--- config.mk ---
export PLATFORM = ihp-sg13g2
export DESIGN_NAME = gb_host_arb_flat
export DESIGN_NICKNAME = d
export VERILOG_FILES = /design/src/rtl/gb_arb_pkg.sv /design/src/rtl/gb_host_arb_if.sv /design/src/rtl/gb_host_arb_rr_pick2.sv /design/src/rtl/gb_host_arb.sv /design/src/flat_wrapper.sv
export SDC_FILE = /design/constraint.sdc
export NUM_CORES = 1
export LEC_CHECK = 0
export ABC_CLOCK_PERIOD_IN_PS = 1100
export BUFFER_PORTS_ARGS = -buffer_cell sg13g2_buf_1
export CORE_MARGIN = 20
export CORE_UTILIZATION = 47
export DETAILED_ROUTE_END_ITERATION = 16
export PLACE_DENSITY = 0.79
export REMOVE_ABC_BUFFERS = 1
export SLEW_MARGIN = 30
export SYNTH_ARGS = -nofsm -noshare
export SYNTH_HDL_FRONTEND = slang
export SYNTH_SLANG_ARGS = --single-unit
--- constraint.sdc ---
create_clock -name clk -period 1.1 [get_ports clk]
set_input_delay 0.11 -clock clk [delete_from_list [all_inputs] [get_ports clk]]
set_output_delay 0.11 -clock clk [all_outputs]
set_load 0.05 [all_outputs]
--- src/rtl/gb_arb_pkg.sv ---
// Shared types and constants for the ghostbus host arbiter.
// Holds the FSM state encoding, the latency counter width and the read latency range check.
package gb_arb_pkg;

    typedef enum logic [1:0] {
        IDLE  = 2'd0,
        ISSUE = 2'd1,
        WAIT  = 2'd2,
        DONE  = 2'd3
    } arb_state_t;

    localparam int LAT_W = 4;

    function automatic bit rd_lat_ok(input int lat);
        return (lat >= 1) && (lat <= 15);
    endfunction

endpackage

--- src/rtl/gb_host_arb_if.sv ---
// Bundle of both requester handshakes plus the ghostbus host port.
// The slave modport is the arbiter's view; the master modport is the requesters' and bus side.
interface gb_host_arb_if #(
    parameter int AW = 24,
    parameter int DW = 32
);
    logic          req0;
    logic          we0;
    logic [AW-1:0] addr0;
    logic [DW-1:0] wdata0;
    logic          ack0;
    logic [DW-1:0] rdata0;

    logic          req1;
    logic          we1;
    logic [AW-1:0] addr1;
    logic [DW-1:0] wdata1;
    logic          ack1;
    logic [DW-1:0] rdata1;

    logic [AW-1:0] gb_addr;
    logic [DW-1:0] gb_dout;
    logic          gb_we;
    logic          gb_re;
    logic [DW-1:0] gb_din;

    modport slave (
        input  req0, we0, addr0, wdata0,
        input  req1, we1, addr1, wdata1,
        input  gb_din,
        output ack0, rdata0, ack1, rdata1,
        output gb_addr, gb_dout, gb_we, gb_re
    );

    modport master (
        output req0, we0, addr0, wdata0,
        output req1, we1, addr1, wdata1,
        output gb_din,
        input  ack0, rdata0, ack1, rdata1,
        input  gb_addr, gb_dout, gb_we, gb_re
    );
endinterface

--- src/rtl/gb_host_arb_rr_pick2.sv ---
// Combinational two-way round-robin picker.
// On a tie the requester that did not win last time is chosen.
module gb_rr_pick2 (
    input  logic req0,
    input  logic req1,
    input  logic last_grant,
    output logic grant_valid,
    output logic grant_idx
);

    always_comb begin
        grant_valid = req0 | req1;
        grant_idx   = req1;
        if (req0 && req1) begin
            grant_idx = ~last_grant;
        end
    end

endmodule

--- src/rtl/gb_host_arb.sv ---
// Shares one ghostbus host port between two requesters, one transaction at a time,
// with single-cycle strobes and a fixed read latency before the read data is returned.
module gb_host_arb
    import gb_arb_pkg::*;
#(
    parameter int AW     = 24,
    parameter int DW     = 32,
    parameter int RD_LAT = 1
) (
    input logic        clk,
    input logic        rst_n,
    gb_host_arb_if.slave bus
);

    if (!rd_lat_ok(RD_LAT)) begin : g_rd_lat_range
        $error("gb_host_arb: RD_LAT %0d outside 1..15", RD_LAT);
    end

    arb_state_t       state;
    logic [LAT_W-1:0] lat_cnt;
    logic             last_grant;
    logic             gnt;
    logic             cur_we;

    logic             grant_valid;
    logic             grant_idx;
    logic             sel_we;
    logic [AW-1:0]    sel_addr;
    logic [DW-1:0]    sel_wdata;

    gb_rr_pick2 u_pick (
        .req0        (bus.req0),
        .req1        (bus.req1),
        .last_grant  (last_grant),
        .grant_valid (grant_valid),
        .grant_idx   (grant_idx)
    );

    always_comb begin
        sel_we    = grant_idx ? bus.we1    : bus.we0;
        sel_addr  = grant_idx ? bus.addr1  : bus.addr0;
        sel_wdata = grant_idx ? bus.wdata1 : bus.wdata0;
    end

    // Strobes and acks are single-cycle pulses; they default low every cycle.
    always_ff @(posedge clk) begin
        if (!rst_n) begin
            state       <= IDLE;
            lat_cnt     <= '0;
            last_grant  <= 1'b1;
            gnt         <= 1'b0;
            cur_we      <= 1'b0;
            bus.gb_addr <= '0;
            bus.gb_dout <= '0;
            bus.gb_we   <= 1'b0;
            bus.gb_re   <= 1'b0;
            bus.ack0    <= 1'b0;
            bus.ack1    <= 1'b0;
            bus.rdata0  <= '0;
            bus.rdata1  <= '0;
        end else begin
            bus.gb_we <= 1'b0;
            bus.gb_re <= 1'b0;
            bus.ack0  <= 1'b0;
            bus.ack1  <= 1'b0;
            case (state)
                IDLE: begin
                    if (grant_valid) begin
                        gnt         <= grant_idx;
                        last_grant  <= grant_idx;
                        cur_we      <= sel_we;
                        bus.gb_addr <= sel_addr;
                        bus.gb_dout <= sel_wdata;
                        bus.gb_we   <= sel_we;
                        bus.gb_re   <= ~sel_we;
                        state       <= ISSUE;
                    end
                end
                ISSUE: begin
                    if (cur_we) begin
                        bus.ack0 <= ~gnt;
                        bus.ack1 <= gnt;
                        state    <= DONE;
                    end else begin
                        lat_cnt <= LAT_W'(RD_LAT - 1);
                        state   <= WAIT;
                    end
                end
                WAIT: begin
                    // Counter hits zero exactly when gb_din is due for this read.
                    if (lat_cnt == '0) begin
                        if (gnt) begin
                            bus.rdata1 <= bus.gb_din;
                            bus.ack1   <= 1'b1;
                        end else begin
                            bus.rdata0 <= bus.gb_din;
                            bus.ack0   <= 1'b1;
                        end
                        state <= DONE;
                    end else begin
                        lat_cnt <= lat_cnt - LAT_W'(1);
                    end
                end
                DONE: begin
                    state <= IDLE;
                end
                default: begin
                    state <= IDLE;
                end
            endcase
        end
    end

endmodule

--- src/flat_wrapper.sv ---
// flat-port wrapper written by rule: the top's interface ports become plain ports
module gb_host_arb_flat import gb_arb_pkg::*;
#(
    parameter int AW     = 24,
    parameter int DW     = 32,
    parameter int RD_LAT = 1
)
  (clk, rst_n, bus_req0, bus_we0, bus_addr0, bus_wdata0, bus_req1, bus_we1, bus_addr1, bus_wdata1, bus_gb_din, bus_ack0, bus_rdata0, bus_ack1, bus_rdata1, bus_gb_addr, bus_gb_dout, bus_gb_we, bus_gb_re);
  gb_host_arb_if #(.AW(AW), .DW(DW)) bus_i ();
  input logic clk;
  input logic rst_n;
  input wire logic [$bits(bus_i.req0)-1:0] bus_req0;
  input wire logic [$bits(bus_i.we0)-1:0] bus_we0;
  input wire logic [$bits(bus_i.addr0)-1:0] bus_addr0;
  input wire logic [$bits(bus_i.wdata0)-1:0] bus_wdata0;
  input wire logic [$bits(bus_i.req1)-1:0] bus_req1;
  input wire logic [$bits(bus_i.we1)-1:0] bus_we1;
  input wire logic [$bits(bus_i.addr1)-1:0] bus_addr1;
  input wire logic [$bits(bus_i.wdata1)-1:0] bus_wdata1;
  input wire logic [$bits(bus_i.gb_din)-1:0] bus_gb_din;
  output wire logic [$bits(bus_i.ack0)-1:0] bus_ack0;
  output wire logic [$bits(bus_i.rdata0)-1:0] bus_rdata0;
  output wire logic [$bits(bus_i.ack1)-1:0] bus_ack1;
  output wire logic [$bits(bus_i.rdata1)-1:0] bus_rdata1;
  output wire logic [$bits(bus_i.gb_addr)-1:0] bus_gb_addr;
  output wire logic [$bits(bus_i.gb_dout)-1:0] bus_gb_dout;
  output wire logic [$bits(bus_i.gb_we)-1:0] bus_gb_we;
  output wire logic [$bits(bus_i.gb_re)-1:0] bus_gb_re;
  assign bus_i.req0 = bus_req0;
  assign bus_i.we0 = bus_we0;
  assign bus_i.addr0 = bus_addr0;
  assign bus_i.wdata0 = bus_wdata0;
  assign bus_i.req1 = bus_req1;
  assign bus_i.we1 = bus_we1;
  assign bus_i.addr1 = bus_addr1;
  assign bus_i.wdata1 = bus_wdata1;
  assign bus_i.gb_din = bus_gb_din;
  assign bus_ack0 = bus_i.ack0;
  assign bus_rdata0 = bus_i.rdata0;
  assign bus_ack1 = bus_i.ack1;
  assign bus_rdata1 = bus_i.rdata1;
  assign bus_gb_addr = bus_i.gb_addr;
  assign bus_gb_dout = bus_i.gb_dout;
  assign bus_gb_we = bus_i.gb_we;
  assign bus_gb_re = bus_i.gb_re;
  gb_host_arb #(.AW(AW), .DW(DW), .RD_LAT(RD_LAT)) u_core (.clk(clk), .rst_n(rst_n), .bus(bus_i));
endmodule
=== After elaboration in Yosys (flattened, before gate mapping) ===
Cells that the tools add are included.

* Bits of input ports: 150
* Register bits after elaboration: 133
* Output and inout port bits: 124

* Eq/ne operators: 7
* $add $sub $neg: 1
* Bitwise logic cells: 4
* Multiplexer cells: 19
* Reduce and logical (&&, ||, !) cells: 10

{| class="wikitable"
|+ Operators with widths
! kind !! count
|-
| two-way mux 32 bit || 1
|-
| two-way mux 24 bit || 1
|-
| AND reduction 3 bit || 4
|-
| two-way mux 1 bit || 9
|-
| two-way mux 4 bit || 2
|-
| case mux 2 bit (4 select lines) || 1
|-
| case mux 4 bit (2 select lines) || 1
|-
| == test 2 bit (second input constant) || 2
|-
| zero test 4 bit || 1
|-
| two-way mux 2 bit || 2
|-
| != test 2 x 1 -> 1 bit (second input constant) || 2
|-
| != test 2 bit (second input constant) || 2
|-
| case mux 1 bit (2 select lines) || 2
|-
| AND reduction 2 bit || 2
|-
| subtractor 4 x 1 -> 4 bit (second input constant) || 1
|-
| inverter 1 bit || 3
|-
| == test 2 x 1 -> 1 bit (second input constant) || 1
|-
| zero test 2 bit || 1
|-
| nonzero test 2 bit || 1
|-
| logical AND 1 bit || 1
|-
| OR 1 bit || 1
|}

=== Logic depth before layout (Yosys ltp) ===
* Depth in word-level cells: 4
* Gate-level depth with buffers: 6

=== Modules after synthesis ===
A second synthesis with hierarchy kept.

* Cells, all modules: 634
* Area, all modules: 12152.8 µm²

{| class="wikitable"
|+ By module, submodules not included
! module !! area each (µm²) !! cells each !! times used !! sequential area each (µm²)
|-
| gb_host_arb || 12129.2 || 631 || 1 || 6515.5
|-
| gb_rr_pick2 || 23.6 || 3 || 1 || 0.0
|}

=== Worst setup path before layout ===
Ideal clock, no wire load.

* Path type: register -> register
* Start: register u_core.state[1]
* End: register u_core.bus.rdata1[10] (netlist name)
* Cell stages (with the launch flop): 7
* Buffers on the path: 3
* Period minus slack after synthesis: 1024 ps
* Slack: 76 ps
* Data required time: 978 ps
* Data arrival time: 902 ps
* Library setup time: 122 ps
* Cells stage by stage: dfrbpq_1 -> nor2b_1 -> buf_2 -> and4_1 -> buf_8 -> buf_8 -> mux2_1

* Cells in the longest elaborated chain, start to end: 2

{| class="wikitable"
|+ RTL lines
! what !! line !! RTL
|-
| start, declared || gb_host_arb.sv:19 || <nowiki>arb_state_t state;</nowiki>
|-
| start signal, assigned || gb_host_arb.sv:48 || <nowiki>state <= IDLE;</nowiki>
|-
| start signal, assigned || gb_host_arb.sv:76 || <nowiki>state <= ISSUE;</nowiki>
|-
| start signal, assigned || gb_host_arb.sv:83 || <nowiki>state <= DONE;</nowiki>
|-
| == test 2 bit || gb_host_arb.sv:66 || <nowiki>case (state)</nowiki>
|-
| AND reduction 3 bit (no line) || n/a ||
|}

Every way passes these cells.
A chain may end at the register's enable or synchronous reset.

=== Final worst setup path ===
* Start: register u_core.lat_cnt[2]
* End: register u_core.bus.rdata1[19] (netlist name)

* Cells in the longest elaborated chain, start to end: 2

{| class="wikitable"
|+ RTL lines
! what !! line !! RTL
|-
| start, declared || gb_host_arb.sv:20 || <nowiki>logic [LAT_W-1:0] lat_cnt;</nowiki>
|-
| start signal, assigned || gb_host_arb.sv:85 || <nowiki>lat_cnt <= LAT_W'(RD_LAT - 1);</nowiki>
|-
| start signal, assigned || gb_host_arb.sv:101 || <nowiki>lat_cnt <= lat_cnt - LAT_W'(1);</nowiki>
|-
| zero test 4 bit || gb_host_arb.sv:91 || <nowiki>if (lat_cnt == '0) begin</nowiki>
|-
| AND reduction 3 bit (no line) || n/a ||
|}

Every way passes these cells.

==> results summary <==
The setup violation total in the final timing report is 0. The Metal4 wire length is around 1.6 mm. The die outline width is around 210 microns. The share of power burned in combinational logic is approximately 16%. The max-slew violation total from the final report came to 0. Global routing used less than 1% of the available Metal4 tracks.

For this run, global-route usage on Metal2 was measured as 29.7%. The final-stage net count came out at 1,484. The data required time at the worst endpoint came out at roughly 1400 ps. In this run, the clock network consumes about two fifths of the power. The flow ran to the end, but the final reports show violations. On the critical path, the stage with the largest delay is an instance of sg13g2_and4_1. The synthesized instance count came out at between 700 and 800. The final layout contains routed wiring with a total length of just under 40 mm. The proportion of netlist area held by the largest area contributor came out at approximately half. The synthesized netlist occupies a cell area of about 0.013 sq mm.

The register share of total power is between 40% and 50%. Once the floorplan was initialized, standard cells occupied 48.0% of the core. Of the cells placed in the final design, the portion with a size suffix greater than 1 is 9.95%.

For this run, the number of Yosys warnings is 1. Clock-pin slew was measured on the worst setup and hold paths at approximately 20 ps. The clock latency on the worst-skew pair came out at between 300 and 400 ps. The worst setup margin came out at roughly 47 ps. The number of clock sinks came out at approximately 130. The sum of routed wire segments on Metal2 is between 15 and 20 mm. The peak clock frequency supported by timing is roughly 950 MHz. The total chip power is 15.9 mW. For this run, the slowest stage of the critical path takes ~190 ps. The shortest clock period the worst path allows after layout came out at roughly 1100 ps.

On the critical path the largest part of the delay comes from simple AND/OR/NAND/NOR gates. Dividing the detail-routed via count by the number of cells gives 5.74. The part of the Yosys area used for sequential elements is 50.6%.

TritonCTS built the clock tree. The cell leakage power came out at roughly 630 nW. The area of the placeable core is around 0.027 sq mm.

The min-delay analysis places its worst path in the category input pin to flop. After layout, the worst path uses a little over nine tenths of the clock period. The inserted tap cell count is 0. Across all layers, the routed design uses between 7,000 and 8,000 vias. The overall die height came out at slightly above 200 microns. The maximum clock insertion buffer count came out at 3. The proportion of total power due to net switching came out at between 20 and 25%. The number of antenna cells inserted is 0. The tightest slew margin relative to the limit came out at 89.0%. The layout filler cell count is between 1,000 and 1,500. For this run the aggregate overflow at the end of global routing stands at 0.

The count of max-cap constraint violations came out at 0. Dividing the detail-routed wire length by the instance count gives approximately 29 microns. The largest net degree at the start of global routing is 17.

The worst-case clock skew came out at between 4 and 5 ps. The routed design uses ~18 mm of Metal3 wire. The number of CTS-inserted buffers is a little under 50. The final weighted congestion in routability-driven placement is 0.633. The type of element launching the critical path is a flop. The number of top-level design ports came out at between 200 and 300. The maximum vdd ir drop is 21,800 uV. For this run, the total global-route usage over all layers was measured as about an eighth. Timing analysis after detailed placement gives a worst setup slack of -297 ps. Counting flops and latches in the post-synthesis netlist gives 133. The first-iteration detailed-routing DRC count came out at 580. The signal on the critical path passes through nor3_2 > and4_1 > buf_8 > buf_2 > mux2_1. The Metal3 layer usage reported by global route is roughly 20%.

The first global-routing pass estimated 57.7 mm of wire. The internal cell power is about 12 mW. For the pin with the worst max-slew slack, the measured transition is 276 ps.

The worst setup path is captured at a flop. The number of antenna-violating nets in the routed design came out at 0. The max-fanout violation count was 1. The count of TritonRoute iterations in the first routing pass is 5.

After synthesis, the mean cell area works out to between 15 and 20 sq um. The critical-path maximum fanout is 8. The HPWL after detailed placement is 27.4 mm.

The buffer cell driving the clock tree root is sg13g2_buf_8. The number of endpoints with negative hold slack in the final report came out at 0. The number of antenna violations at the first check in global routing came out at 0.

Setup total negative slack on the finished layout was measured at 0 ps. The final reports fail on max-fanout violations. Dividing total power by cell area gives a power density of just over 800 mW/mm^2. The count of distinct cell types in the synthesized netlist is 29.

The count of buffers added on input and output ports is 273. The critical path in this run is classified as flop to flop. The standard-cell row count came out at 43. The net load switching power came out at 3.54 mW.

The critical path contains buffers and inverters numbering 2 combined. The arrival time at the worst endpoint came out at 1300 ps. The die covers between 0.04 and 0.05 sq mm.

The area growth from synthesis to layout is 52.3%. The deepest level of the CTS H-tree is 5. The post-detailed-route DRC marker count is 0. The prevailing post-synth register cell is sg13g2_dfrbpq_1. The cell type with the highest aggregate area in the netlist is sg13g2_dfrbpq_1. The via count of the first global-routing pass is between 7,000 and 8,000. By area the synthesized netlist is led by sg13g2_dfrbpq_1 (51%), sg13g2_a221oi_1 (13%), sg13g2_and2_1 (11%), sg13g2_mux2_1 (9.2%), sg13g2_o21ai_1 (4.4%). The most congested layer reported by global routing is Metal2.
## state kept, by name, summed over array words and instances, names as in the netlist
name and cells:
u_core.bus.gb_dout 32, u_core.bus.rdata1 32, u_core.gnt 1, u_core.bus.gb_we 1, u_core.bus.gb_re 1, u_core.state 2
u_core.bus.rdata0 32, u_core.cur_we 1, u_core.last_grant 1, u_core.lat_cnt 4, u_core.bus.ack0 1, u_core.bus.gb_addr 24
u_core.bus.ack1 1
## routing by layer
layer | part of all wire [%] | up-vias
Metal5 | 0.010 | -
Metal4 | 4.2 | 6
Metal1 | - | 3787
Metal3 | 46 | 282
Metal2 | 49 | 3604
## path summary, 6_finish.rpt
| path | slack, ps | end | depth (start not counted) | start |
|---|---|---|---|---|
| worst max-delay path | 50 | u_core.bus.rdata1[19] | 5 | u_core.lat_cnt[2] |
| worst min register to register | 300 | u_core.bus.gb_dout[14] | 2 | u_core.bus.gb_dout[14] |
| worst min-delay path | 20 | u_core.bus.gb_we | 4 | bus_we1 |
| worst max register to register | 50 | u_core.bus.rdata1[19] | 5 | u_core.lat_cnt[2] |
## worst reg2reg max path: stages (launching register included)
cell and delay (ps):
sg13g2_dfrbpq_1 180, sg13g2_nor3_2 150, sg13g2_and4_1 190, sg13g2_buf_8 100, sg13g2_buf_2 130, sg13g2_mux2_1 190
## layout make-up
cell class | instances | area (sq um) | area share, %
Sequential cell | 133 | 6520 | 33.2
Clock inverter | 5 | 27.2 | 0.139
Tie cell | 133 | 965 | 4.92
Timing Repair Buffer | 516 | 5030 | 25.6
Clock buffer | 49 | 1500 | 7.67
Multi-Input combinational cell | 435 | 5210 | 26.6
Inverter | 66 | 361 | 1.84
## cells in the mapped netlist, types with 3 or more instances
cell and n:
sg13g2_and2_1 155, sg13g2_dfrbpq_1 133, sg13g2_a221oi_1 117, sg13g2_inv_1 65, sg13g2_mux2_1 65, sg13g2_o21ai_1 63
sg13g2_buf_1 48, sg13g2_buf_2 18, sg13g2_buf_8 10, sg13g2_nand2_1 6, sg13g2_nor2_1 5, sg13g2_a21oi_1 4
sg13g2_buf_4 4, sg13g2_nor2b_1 3, sg13g2_nor3_1 3, sg13g2_nor4_1 3
## repair_timing
item                                    4_1_cts  5_1_grt
setup buffers                                 0        4
pin swaps                                     0        2
hold buffers                                 75        2
endpoints found under the hold margin        89        2
resized for setup                             1        7
endpoints found under the setup margin        8       56
## metrics by stage
step | cell area (sq um) | std cells | hold WS, ps | utilization (%)
floorplan | 13000 | 767 | 175 | -
global placement | 16700 | 1197 | 286 | 62.3
detailed placement | 16800 | 1202 | 290 | 62.4
CTS | 19500 | 1331 | 0.605 | 72.7
global route | 19600 | 1337 | 1.93 | 73.1
finish | 19600 | 1337 | 19.0 | 73.1
## logic make-up after synthesis
family                 count (synthesis)  share of synthesized area (%)
AO/OA/AOI/OAI                        186                           18.1
buffers and inverters                146                           9.06
flip-flops                           133                           50.6
multiplexers                          65                           9.16
other                                  1                         0.0564
AND/OR/NAND/NOR                      184                           13.0
## cells in the final DEF (no fill, tap or decap), types with 2 or more instances in the layout
cell	count
sg13g2_nor2b_1	2
sg13g2_inv_1	70
sg13g2_buf_16	16
sg13g2_tiehi	133
sg13g2_nand2_1	6
sg13g2_mux2_1	65
sg13g2_nor2_1	5
sg13g2_nor3_1	3
sg13g2_and2_1	154
sg13g2_buf_4	20
sg13g2_o21ai_1	63
sg13g2_a21oi_1	4
sg13g2_buf_8	56
sg13g2_dlygate4sd3_1	77
sg13g2_nor4_1	2
sg13g2_a221oi_1	117
sg13g2_dfrbpq_1	133
sg13g2_buf_2	35
sg13g2_buf_1	361
## power by group through the flow
stage | clock network [mW] | registers (mW) | logic, mW
floorplan | 0 | 7.77 | 0.790
global placement | 0 | 7.22 | 2.28
detailed placement | 0 | 7.23 | 2.32
CTS | 6.14 | 7.19 | 2.50
global route | 6.46 | 7.22 | 2.76
finish | 6.15 | 7.19 | 2.58
Note: power is estimated with default switching activity, not from simulation.
